`src/rtl/multiplier_input_conditioner_if.sv`:
```
// Raw push-button / switch inputs and their conditioned levels for the
// Lab5 multiplier front end. The slave modport is the conditioner side.
interface multiplier_input_conditioner_if #(
   parameter int WIDTH = 8
);
   logic             Run_btn_n;
   logic             ClearLoad_btn_n;
   logic [WIDTH-1:0] SW;
   logic             Run;
   logic             ClearA_LoadB;
   logic             Run_pulse;
   logic [WIDTH-1:0] S;

   modport master (
      output Run_btn_n, ClearLoad_btn_n, SW,
      input  Run, ClearA_LoadB, Run_pulse, S
   );

   modport slave (
      input  Run_btn_n, ClearLoad_btn_n, SW,
      output Run, ClearA_LoadB, Run_pulse, S
   );
endinterface

```
`src/rtl/multiplier_input_conditioner.sv`:
```
// Synchronizes and debounces the active-low Run and Clear/Load keys and
// synchronizes the operand switches for the shift-add multiplier.
module multiplier_input_conditioner #(
   parameter int DEBOUNCE_CYCLES = 50000,
   parameter int SYNC_STAGES     = 2,
   parameter int WIDTH           = 8
) (
   input  logic Clk,
   input  logic Reset,
   multiplier_input_conditioner_if.slave bus
);
   localparam int CW = $clog2(DEBOUNCE_CYCLES + 1);
   localparam logic [CW-1:0] CNT_LAST = CW'(DEBOUNCE_CYCLES - 1);

   logic [SYNC_STAGES-1:0] run_sync;
   logic [SYNC_STAGES-1:0] clr_sync;
   logic [WIDTH-1:0]       sw_sync [SYNC_STAGES];

   // Channel 0 is Run, channel 1 is Clear A / Load B.
   logic [1:0]    pressed;
   logic [1:0]    deb;
   logic [1:0]    deb_nxt;
   logic [CW-1:0] cnt     [2];
   logic [CW-1:0] cnt_nxt [2];
   logic          run_prev;
   logic          run_pulse_q;

   always_ff @(posedge Clk or negedge Reset) begin
      if (!Reset) begin
         run_sync <= '1;
         clr_sync <= '1;
         for (int i = 0; i < SYNC_STAGES; i++) sw_sync[i] <= '0;
      end else begin
         run_sync   <= {run_sync[SYNC_STAGES-2:0], bus.Run_btn_n};
         clr_sync   <= {clr_sync[SYNC_STAGES-2:0], bus.ClearLoad_btn_n};
         sw_sync[0] <= bus.SW;
         for (int i = 1; i < SYNC_STAGES; i++) sw_sync[i] <= sw_sync[i-1];
      end
   end

   assign pressed = ~{clr_sync[SYNC_STAGES-1], run_sync[SYNC_STAGES-1]};

   // Any sample agreeing with the current level restarts the stability count.
   always_comb begin
      deb_nxt = deb;
      for (int ch = 0; ch < 2; ch++) begin
         cnt_nxt[ch] = cnt[ch];
         if (pressed[ch] == deb[ch]) begin
            cnt_nxt[ch] = '0;
         end else if (cnt[ch] == CNT_LAST) begin
            deb_nxt[ch] = ~deb[ch];
            cnt_nxt[ch] = '0;
         end else begin
            cnt_nxt[ch] = cnt[ch] + CW'(1);
         end
      end
   end

   always_ff @(posedge Clk or negedge Reset) begin
      if (!Reset) begin
         deb         <= '0;
         cnt[0]      <= '0;
         cnt[1]      <= '0;
         run_prev    <= 1'b0;
         run_pulse_q <= 1'b0;
      end else begin
         deb         <= deb_nxt;
         cnt[0]      <= cnt_nxt[0];
         cnt[1]      <= cnt_nxt[1];
         run_prev    <= deb[0];
         run_pulse_q <= deb[0] & ~run_prev;
      end
   end

   assign bus.Run          = deb[0];
   assign bus.ClearA_LoadB = deb[1];
   assign bus.Run_pulse    = run_pulse_q;
   assign bus.S            = sw_sync[SYNC_STAGES-1];
endmodule

```
`src/flat_wrapper.sv`:
```
// flat-port wrapper written by rule: the top's interface ports become plain ports
module multiplier_input_conditioner_flat 
#(
   parameter int DEBOUNCE_CYCLES = 50000,
   parameter int SYNC_STAGES     = 2,
   parameter int WIDTH           = 8
)
  (Clk, Reset, bus_Run_btn_n, bus_ClearLoad_btn_n, bus_SW, bus_Run, bus_ClearA_LoadB, bus_Run_pulse, bus_S);
  multiplier_input_conditioner_if #(.WIDTH(WIDTH)) bus_i ();
  input  logic Clk;
  input  logic Reset;
  input wire logic [$bits(bus_i.Run_btn_n)-1:0] bus_Run_btn_n;
  input wire logic [$bits(bus_i.ClearLoad_btn_n)-1:0] bus_ClearLoad_btn_n;
  input wire logic [$bits(bus_i.SW)-1:0] bus_SW;
  output wire logic [$bits(bus_i.Run)-1:0] bus_Run;
  output wire logic [$bits(bus_i.ClearA_LoadB)-1:0] bus_ClearA_LoadB;
  output wire logic [$bits(bus_i.Run_pulse)-1:0] bus_Run_pulse;
  output wire logic [$bits(bus_i.S)-1:0] bus_S;
  assign bus_i.Run_btn_n = bus_Run_btn_n;
  assign bus_i.ClearLoad_btn_n = bus_ClearLoad_btn_n;
  assign bus_i.SW = bus_SW;
  assign bus_Run = bus_i.Run;
  assign bus_ClearA_LoadB = bus_i.ClearA_LoadB;
  assign bus_Run_pulse = bus_i.Run_pulse;
  assign bus_S = bus_i.S;
  multiplier_input_conditioner #(.DEBOUNCE_CYCLES(DEBOUNCE_CYCLES), .SYNC_STAGES(SYNC_STAGES), .WIDTH(WIDTH)) u_core (.Clk(Clk), .Reset(Reset), .bus(bus_i));
endmodule
```
`config.mk`:
```
export PLATFORM = ihp-sg13g2
export DESIGN_NAME = multiplier_input_conditioner_flat
export DESIGN_NICKNAME = d
export VERILOG_FILES = /design/src/rtl/multiplier_input_conditioner_if.sv /design/src/rtl/multiplier_input_conditioner.sv /design/src/flat_wrapper.sv
export SDC_FILE = /design/constraint.sdc
export NUM_CORES = 1
export LEC_CHECK = 0
export ABC_CLOCK_PERIOD_IN_PS = 1020
export BUFFER_PORTS_ARGS = -buffer_cell sg13g2_buf_4
export CORE_MARGIN = 20
export CORE_UTILIZATION = 40
export DETAILED_ROUTE_END_ITERATION = 10
export PLACE_DENSITY = 0.7
export SLEW_MARGIN = 25
export SYNTH_ARGS = -nofsm -noshare
export SYNTH_HDL_FRONTEND = slang
export SYNTH_SLANG_ARGS = --single-unit
```
`constraint.sdc`:
```
create_clock -name Clk -period 1.02 [get_ports Clk]
set_input_delay 0 -clock Clk [delete_from_list [all_inputs] [get_ports Clk]]
set_output_delay 0 -clock Clk [all_outputs]
set_load 0.005 [all_outputs]
```
Word level (Yosys, flattened, before mapping):

Cells that the tools add are included.

* register bits: 56
* bits in latches: 0
* memory bits (writable): 0
* ROM bits: 0
* input bits: 12
* output and inout port bits: 11
* word-level logic and storage cells: 29
* memories kept: 0

* $add $sub $neg: 2
* multipliers: 0
* div/mod/pow operators: 0
* order comparisons: 0
* equal/unequal tests: 4
* shifts and indexed selects: 0
* mux-type cells: 4
* bitwise logic cells: 7
* reductions and logical operators: 2

Operator list (count)
* two-way mux 16 bit: 4
* adder 16 x 1 -> 16 bit (second input constant): 2
* == test 16 bit (second input constant): 2
* NOT 1 bit: 5
* AND reduction 2 bit: 2
* == test 1 bit: 2
* NOT 2 bit: 1
* AND 1 bit: 1

Logic depth before layout (Yosys ltp):

Gate-level depths: netlist of run 1.

* depth in word-level cells: 4
* gate-level depth with buffers: 5
* mapped depth without buffers: 4

Worst setup path after synthesis of run 1:

Ideal clock, no wire load.

* path kind: register to register
* start: register u_core.cnt[16] (netlist bit)
* end: register u_core.cnt[20] (netlist bit)
* setup time: 128 ps
* arrival time: 892 ps
* data required time: 892 ps
* slack: 0 ps
* stages on the path, launching flop included: 6
* period minus slack after synthesis: 1020 ps
* cells stage by stage: dfrbpq_1 -> nand4_1 -> buf_4 -> or4_1 -> o21ai_1 -> nor2_1

RTL lines
* start: declaration: RTL line multiplier_input_conditioner.sv:23 `logic [CW-1:0] cnt [2];`

==> flow_summary.toml, run 1 <==
[clocking]
h-tree-depth = 3
clk_latency_ns = 0.23
cts_tree = "built"
numCtsBuffers = 9
clk_path_buf_depth = 2
cts_sinks = 56
cts.clk_slew.worst_paths_ns = 0.05
cts_root_buf = "buf_4"

[synthesis]
synthesis.nets = 216
synth.top_cell.area_share = 0.653
ys_seq_elements = 56
yosysSeqAreaShare = 0.653
synth.avg_cell_area_sq_um = 20.6
synth_area_leaders = "dfrbpq_1 (65%), xnor2_1 (8.6%), nor2_1 (6.7%)"
synth_mux_area_frac = 0.00863
synthCells = 204
ys_warn_count = 1
yosys.area_share.simple = 0.189
synth_compound_area_frac = 0.00432
synthesis.area_sq_um = 4200
yosys.area.top_type = "dfrbpq_1"
synth_comb_area_leader = "simple AND/OR/NAND/NOR gates"
synth.distinct_cells = 20
synth_xor_area_frac = 0.110

[floorplanning]
die_h_um = 143
num_tap_cells = 0
dieArea_sq_um = 20300
start_util = 0.418
core_area_sq_um = 10000
placementRows = 26
pin_count = 23
dieWidth_um = 143

[power_and_ir_drop]
leakage_uw = 0.329
power.density_nw_per_um2 = 750
ir_drop_mv = 5.17

[global_route]
gr-usage-all-layers = 0.0411
grt_pass1_wl_mm = 9.28
grt_antenna_before_repair = 0
grt_max_degree = 9
overflow = 0
first_global_vias = 1601

[placed_design]
postPlaceCellArea_sq_um = 4790
finalWeightedCongestion = 0.491
dp_hpwl_mm = 4.32
io_buffers = 22

[setup_path]
cp-end-kind = "register"
arrival_ns = 1.13
rrSetupSlack_ns = 0.003
startpoint_type = "register"
timing.rr.start = "u_core.cnt[21]$_DFF_PN0_"
cp_data_required_time_ns = 1.14
worstPathMaxFanout = 4
reg2reg_to = "u_core.cnt[25]$_DFF_PN0_"
path_class = "register to register"
reg2regPathDepth = 5
cp-startpoint = "u_core.cnt[21]$_DFF_PN0_"

[drt]
routed-via-count = 1579
vias_per_cell = 5.56
post_drt_wl_per_cell_um = 21.1
metal2_length_mm = 3.62
wl_metal3_mm = 2.34
drt_iter0_markers = 47
firstDrtPassIters = 4
wl_metal4_um = 37
detail-route-antenna-nets = 0
drc = 0
drt_wl_total_mm = 6.00

[timing]
rsz0062_at_grt = "true"
finalHoldWorstSlack_ns = 0.0648
setup_viol = 0
hold_viol_final = 0
slew_headroom = 0.911
fin_skew_ns = 0.00752
finalMaxSlewViolations = 0
tightest_slew_ns = 0.224
drv_fanout = 0
fmax_ghz = 0.983
fin_crit_ns = 1.02
finalCritPeriodShare = 0.998

[run]
drv_cap = 0

[final_layout]
layout.nets = 298
antenna_cells = 0
fin_area_sq_um = 5220
layout-drive-gt1-share = 0.187
nFillCells = 554
area_delta_synth_final_pct = 24.1

[worst_hold_path]
hold_path.class = "primary input to asynchronous set/reset pin"

[run_status]
status = "completed"
## layer usage
layer,up-vias,track usage,share of wire
Metal1,882,-,-
Metal2,687,0.107,0.60
Metal3,10,0.0627,0.39
Metal4,0,0,0.0062
Metal5,-,0,0
## cell usage after synthesis, drive strengths merged
library cell and n:
buf 12, nand3 8, dfrbpq 56, nor2b 3
inv 9, nor3 6, mux2 2, xnor2 25
nand2b 1, nor4 9, nor2 39, nand4 11
or4 2, o21ai 2, nand2 9, and4 2
xor2 7, or2 1
## registers in the layout (all words and copies together), names as in the netlist
name	count
u_core.bus.Run_pulse	1
u_core.bus.S	8
u_core.clr_sync	2
u_core.cnt	32
u_core.deb	2
u_core.run_prev	1
u_core.run_sync	2
u_core.sw_sync	8
## where the power goes
group,internal (uW),switching [uW],total [uW]
clock network,325,427,753
registers,2990,10.7,3000
logic,84.8,72.4,157
## critical path, cell delays in order, from the launching register on
cell,delay (ns)
dfrbpq_2,0.20
or4_1,0.20
or4_1,0.22
o21ai_1,0.11
buf_2,0.13
nor2_1,0.04
## metrics by stage
stage | utilization | power (uW) | setup slack [ns] | setup TNS, ns | cells
final | 0.519 | 3910 | 0.00252 | 0 | 284
after global routing | 0.519 | 4010 | -0.0320 | -0.227 | 284
after CTS | 0.509 | 3930 | 0.000977 | 0 | 281
after detailed placement | 0.476 | 3180 | -0.0208 | -0.0212 | 261
after global placement | 0.476 | 3170 | 0.0100 | 0 | 261
after floorplan | - | 3080 | 0.00479 | 0 | 204
## worst max path at each step
stage,to,cells after the start
final,u_core.cnt[25]$_DFF_PN0_,5
after global routing,u_core.cnt[27]$_DFF_PN0_,6
after CTS,u_core.cnt[24]$_DFF_PN0_,5
after detailed placement,u_core.cnt[27]$_DFF_PN0_,6
after global placement,u_core.cnt[14]$_DFF_PN0_,5
after floorplan,u_core.cnt[20]$_DFF_PN0_,5
## cell families (layout without fill, tap and decap cells)
| kind of cell | Yosys count | count (layout) |
|---|---|---|
| AO/OA/AOI/OAI | 2 | 2 |
| XOR/XNOR | 32 | 32 |
| buffers and inverters | 21 | 101 |
| flip-flops | 56 | 56 |
| multiplexers | 2 | 2 |
| AND/OR/NAND/NOR | 91 | 91 |
## layout by cell type, fill, tap and decap left out, drive strengths merged
cell,count
nor2b,3
nor4,9
and4,2
nand3,8
buf,82
nand2,9
o21ai,2
mux2,2
xor2,7
nor3,6
xnor2,25
or4,2
nor2,39
inv,9
dlygate4sd3,10
nand2b,1
dfrbpq,56
or2,1
nand4,11
## final cells by class
type,count,area (sq um),share of cell area
repair buffers,83,909,0.174
inverters,9,49.0,0.00939
multi-input cells,127,1380,0.264
flip-flops and latches,56,2750,0.527
clock buffers,9,131,0.0250
## what timing repair did
item                                    CTS  global route
hold endpoints to repair                 10             0
hold buffers                             10             0
cloned                                    0             0
setup buffers                             1             3
resized for setup                         3            12
endpoints found under the setup margin    2            20
pin swaps                                 1            12
Note: power is estimated with default switching activity, not from simulation.
==> run 2: changes to the inputs <==
--- a/config.mk
+++ b/config.mk
@@ -9,6 +9,7 @@
 export BUFFER_PORTS_ARGS = -buffer_cell sg13g2_buf_4
 export CORE_MARGIN = 20
 export CORE_UTILIZATION = 40
+export CTS_BUF_LIST = sg13g2_buf_16
 export DETAILED_ROUTE_END_ITERATION = 10
 export PLACE_DENSITY = 0.7
 export SLEW_MARGIN = 25
==> run 2 against run 1 <==
Compared with the run above:
- the run now ends with negative setup slack unresolved
- sequential power about the same
- final area rose by 6.7%
- routed wire length up 3.8%
- count of clock-buffer cells in the layout is the same
- total power increased by 28%
- worst setup slack worse by 0.036 ns
- critical path type unchanged
- largest cell class unchanged
==> flow_summary.toml, run 2 (same netlist as run 1, synthesis figures left out) <==
[timing]
slew_headroom = 0.885
finalCritPeriodShare = 1.03
hold_viol_final = 0
drv_fanout = 0
tightest_slew_ns = 0.289
fin_ws_ns = -0.0333
fin_crit_ns = 1.05
finalMaxSlewViolations = 0
fin_skew_ns = 0.00430
finalHoldWorstSlack_ns = 0.138
fmax_ghz = 0.949
setup_viol = 2
rsz0062_at_grt = "true"

[global_route]
overflow = 0
first_global_vias = 1619
gr-usage-all-layers = 0.0425
grt_pass1_wl_mm = 9.53
grt_max_degree = 9
grt_antenna_before_repair = 0

[clocking]
cts.clk_slew.worst_paths_ns = 0.02
cts_root_buf = "buf_16"
clk_latency_ns = 0.16
numCtsBuffers = 9
clk_path_buf_depth = 2
cts_tree = "built"
h-tree-depth = 3
cts_sinks = 56

[run_status]
violations = "negative setup slack"
status = "complete, but fails checks"

[drt]
routed-via-count = 1601
vias_per_cell = 5.58
detail-route-antenna-nets = 0
post_drt_wl_per_cell_um = 21.7
drt_iter0_markers = 57
firstDrtPassIters = 4
drt_wl_total_mm = 6.23
drc = 0

[power_and_ir_drop]
leakage_uw = 0.320
ir_drop_mv = 6.47
seq_power_share = 0.601
p_sw_frac = 0.129
switchingPower_uw = 650
power.density_nw_per_um2 = 903
intPower_uw = 4380
pwr-share-comb = 0.032
pwr-share-clk = 0.367

[setup_path]
reg2reg_to = "u_core.cnt[25]$_DFF_PN0_"
startpoint_type = "register"
cp.depth = 6
path_class = "register to register"
crit_end = "u_core.cnt[25]$_DFF_PN0_"
critical_path.cell_chain = "nand4_1 > buf_4 > buf_1 > nor3_1 > xnor2_1 > nor2_2"
cp-end-kind = "register"
worstPathMaxFanout = 7
arrival_ns = 1.09
rrSetupSlack_ns = -0.03
timing.rr.start = "u_core.cnt[16]$_DFF_PN0_"
critPathBufInv = 2
cp-startpoint = "u_core.cnt[16]$_DFF_PN0_"
reg2regPathDepth = 6
cpMaxStageDelayCell = "dfrbpq_1"
max_stage_delay_ns = 0.18
cp_data_required_time_ns = 1.06
cp_top_family = "simple AND/OR/NAND/NOR gates"

[floorplanning]
dieWidth_um = 143
num_tap_cells = 0
start_util = 0.418
pin_count = 23
core_area_sq_um = 10000
dieArea_sq_um = 20300
placementRows = 26
die_h_um = 143

[final_layout]
largest_reg_flops = 32
mostFrequentLayoutCells = "dfrbpq_1 (52), buf_1 (42), nor2_1 (35), xnor2_1 (25), buf_4 (24)"
nFillCells = 522
layout.nets = 301
mostFrequentLayoutCell = "dfrbpq_1"
area_delta_synth_final_pct = 32.4
layout-drive-gt1-share = 0.213
top_register = "u_core.cnt"
antenna_cells = 0

[placed_design]
finalWeightedCongestion = 0.491
io_buffers = 22
dp_hpwl_mm = 4.32
pre_cts_ws_ns = -0.0208

[run]
drv_cap = 0

[worst_hold_path]
hold_path.class = "primary input to asynchronous set/reset pin"
## run 2: cell count changes in the layout (fill, tap and decap cells not counted), sizes merged
cell | previous run | this run
buf | 82 | 85
## run 2: metal layers
metal | routed length, um | vias up | global-route usage
Metal5 | 0 | - | 0
Metal1 | - | 886 | -
Metal4 | 54 | 0 | 0
Metal3 | 2410 | 17 | 0.0666
Metal2 | 3760 | 698 | 0.108
## run 2: how the worst min path moves through the flow
stage              start                      endpoint  depth (start not counted)
2_1_floorplan  bus_SW[2]  u_core.sw_sync[10]$_DFF_PN0_                          0
3_3_place_gp   bus_SW[2]  u_core.sw_sync[10]$_DFF_PN0_                          1
3_5_place_dp   bus_SW[7]  u_core.sw_sync[15]$_DFF_PN0_                          1
4_1_cts            Reset  u_core.clr_sync[0]$_DFF_PN1_                          2
5_1_grt            Reset  u_core.clr_sync[0]$_DFF_PN1_                          2
6_report           Reset  u_core.clr_sync[0]$_DFF_PN1_                          2
## run 2: layout make-up
type                       count  area [sq um]  share of cell area
inverter                       9          49.0             0.00880
clock buffer                   9           408              0.0733
sequential                    56          2750               0.494
timing repair buffer          86           936               0.168
multi-input combinational    127          1420               0.256
## run 2: power groups by stage
stage / logic [uW] / registers (uW) / clock network (uW)
floorplan: 33.2 / 3050 / 0
CTS: 160 / 3020 / 1890
global placement: 132 / 3040 / 0
detailed placement: 135 / 3040 / 0
global route: 173 / 3020 / 1950
finish: 159 / 3020 / 1850
## run 2: metrics by stage
stage          utilization  std cells  area, sq um  power (uW)  TNS [ns]
2_1_floorplan            -        204         4200        3080         0
3_3_place_gp         0.476        261         4790        3170         0
3_5_place_dp         0.476        261         4790        3180   -0.0212
4_1_cts              0.537        281         5390        5070         0
5_1_grt              0.554        287         5570        5150    -0.408
6_report             0.554        287         5570        5030   -0.0504
## run 2: repair_timing
action	4_1_cts	5_1_grt
setup endpoints to repair	2	20
endpoints found under the hold margin	10	0
gates resized for setup	3	23
pin swaps	2	17
hold buffers	10	0
setup buffers	1	6
## run 2: worst register-to-register path: cells and delay by family (launching register included)
family	cells	stage delay, ns
DFF	1	0.18
xor gates and xnor gates	1	0.15
buffers and inverters	2	0.22
and+or+nand+nor	3	0.38
==> run 3: changes to the inputs <==
--- a/config.mk
+++ b/config.mk
@@ -7,11 +7,14 @@
 export LEC_CHECK = 0
 export ABC_CLOCK_PERIOD_IN_PS = 1020
 export BUFFER_PORTS_ARGS = -buffer_cell sg13g2_buf_4
+export CELL_PAD_IN_SITES_DETAIL_PLACEMENT = 2
+export CELL_PAD_IN_SITES_GLOBAL_PLACEMENT = 2
 export CORE_MARGIN = 20
-export CORE_UTILIZATION = 40
+export CORE_UTILIZATION = 37
 export CTS_BUF_LIST = sg13g2_buf_16
 export DETAILED_ROUTE_END_ITERATION = 10
-export PLACE_DENSITY = 0.7
+export MAX_ROUTING_LAYER = Metal4
+export PLACE_DENSITY = 0.85
 export SLEW_MARGIN = 25
 export SYNTH_ARGS = -nofsm -noshare
 export SYNTH_HDL_FRONTEND = slang
==> run 3 against run 2 <==
Compared with the run above:
- the flow still finishes with violations (negative setup slack)
- critical endpoint is now u_core.deb[0]$_DFFE_PN0P_
- global-route usage up 3.7 points
- largest power group unchanged
- final area up 1.5%
- total power is 2.1% higher
- critical path depth stayed put
- sequential power about the same
- highest routed layer unchanged
- routed wire length is 63% higher
==> flow_summary.toml, run 3 (same netlist as run 1, synthesis figures left out) <==
[run_status]
status = "complete, but fails checks"
violations = "negative setup slack"

[timing]
fin_ws_ns = -0.0763
finalCritPeriodShare = 1.07
rsz0062_at_grt = "true"
hold_viol_final = 0
finalHoldWorstSlack_ns = 0.0515
finalMaxSlewViolations = 0
drv_fanout = 0
tightest_slew_ns = 0.337
fmax_ghz = 0.912
setup_viol = 16
fin_skew_ns = 0.00971
fin_crit_ns = 1.10
slew_headroom = 0.865
fin_tns_setup_ns = -0.837

[floorplanning]
dieArea_sq_um = 21500
dieWidth_um = 147
pin_count = 23
placementRows = 27
die_h_um = 147
num_tap_cells = 0
start_util = 0.388
core_area_sq_um = 10800

[power_and_ir_drop]
switchingPower_uw = 748
power_uw = 5130
power.density_nw_per_um2 = 909
leakage_uw = 0.360
pwr-share-clk = 0.375
ir_drop_mv = 6.48
intPower_uw = 4390
seq_power_share = 0.590
pwr-share-comb = 0.036
p_sw_frac = 0.146

[clocking]
cts.clk_slew.worst_paths_ns = 0.03
clk_latency_ns = 0.17
clk_path_buf_depth = 2
cts_sinks = 56
cts_tree = "built"
cts_root_buf = "buf_16"
numCtsBuffers = 9
h-tree-depth = 3

[final_layout]
nFillCells = 635
area_delta_synth_final_pct = 34.4
largest_reg_flops = 32
mostFrequentLayoutCell = "dfrbpq_1"
final_cells = 292
mostFrequentLayoutCells = "dfrbpq_1 (49), buf_1 (40), buf_4 (28), nor2_1 (26), xnor2_1 (25)"
antenna_cells = 0
layout.nets = 306
top_register = "u_core.cnt"
layout-drive-gt1-share = 0.281

[placed_design]
finalWeightedCongestion = 0.583
placedCellCount = 253
dp_hpwl_mm = 5.40
pre_cts_ws_ns = -0.0292
io_buffers = 22

[setup_path]
cpMaxStageDelayCell = "or4_1"
cp_data_required_time_ns = 1.06
max_stage_delay_ns = 0.23
path_class = "register to register"
worstPathMaxFanout = 2
cp-end-kind = "register"
critPathBufInv = 2
startpoint_type = "register"
critical_path.cell_chain = "nand4_1 > buf_2 > or4_1 > buf_1 > nor2_2 > mux2_1"
cp_top_family = "simple AND/OR/NAND/NOR gates"
arrival_ns = 1.14

[global_route]
first_global_vias = 1836
grt_max_degree = 9
gr-usage-all-layers = 0.0796
overflow = 0
grt_pass1_wl_mm = 13.5
grt_antenna_before_repair = 0

[worst_hold_path]
hold_path.class = "primary input to asynchronous set/reset pin"

[drt]
post_drt_wl_per_cell_um = 34.9
firstDrtPassIters = 4
routed-via-count = 1770
drt_iter0_markers = 72
vias_per_cell = 6.06
drc = 0
drt_wl_total_mm = 10.2
detail-route-antenna-nets = 0

[run]
drv_cap = 0
[run 3: cell count changes in the layout (fill, tap and decap cells not counted), moves of 3 or more]
| cell | delta |
|---|---|
| dfrbpq_2 | +3 |
| nor2_1 | -9 |
| buf_4 | +4 |
| nor4_2 | -3 |
| nor4_1 | +3 |
| dfrbpq_1 | -3 |
| nor2_2 | +9 |
| buf_2 | +4 |
[run 3: final timing paths]
check / start / to / slack, ns / cells past startpoint
worst max-delay path: u_core.cnt[18]$_DFF_PN0_ / u_core.deb[0]$_DFFE_PN0P_ / -0.08 / 6
worst min-delay path: Reset / u_core.cnt[13]$_DFF_PN0_ / 0.05 / 1
worst max register to register: u_core.cnt[18]$_DFF_PN0_ / u_core.deb[0]$_DFFE_PN0P_ / -0.08 / 6
worst min register to register: u_core.sw_sync[11]$_DFF_PN0_ / u_core.bus.S[3]$_DFF_PN0_ / 0.19 / 0
max in group asynchronous: Reset / u_core.cnt[4]$_DFF_PN0_ / 0.59 / 3
min in group Clk: u_core.sw_sync[11]$_DFF_PN0_ / u_core.bus.S[3]$_DFF_PN0_ / 0.19 / 0
[run 3: layout make-up]
cell class,count,area [sq um],area share
sequential,56,2760,0.488
multi-input combinational,127,1440,0.255
timing repair buffer,91,992,0.176
clock buffer,9,408,0.0723
inverter,9,49.0,0.00867
[run 3: power by group through the flow]
stage | clock network (uW) | registers, uW | logic, uW
floorplan | 0 | 3050 | 33.2
global placement | 0 | 3040 | 131
detailed placement | 0 | 3040 | 137
CTS | 1900 | 3020 | 166
global route | 2020 | 3030 | 199
finish | 1920 | 3030 | 184
[run 3: repair_timing]
action / in CTS / in global routing
hold endpoints to repair: 10 / 0
pin swaps: 9 / 25
endpoints found under the setup margin: 15 / 27
hold buffers: 10 / 0
gates resized for setup: 9 / 31
setup buffers: 6 / 14
[run 3: metrics by stage]
step	util	cell area, sq um
2_1_floorplan	-	4200
3_3_place_gp	0.438	4740
3_5_place_dp	0.438	4740
4_1_cts	0.498	5400
5_1_grt	0.522	5650
6_report	0.522	5650
[run 3: worst register-to-register path: stages (launching register included)]
cell,delay (ns)
dfrbpq_2,0.18
nand4_1,0.12
buf_2,0.11
or4_1,0.23
buf_1,0.09
nor2_2,0.07
mux2_1,0.18
[run 3: layer usage]
layer | global-route usage | routed length [um] | up-vias
Metal3 | 0.0698 | 3300 | 22
Metal2 | 0.172 | 6650 | 854
Metal4 | 0 | 238 | 0
Metal1 | - | - | 894
Metal5 | - | 0 | -
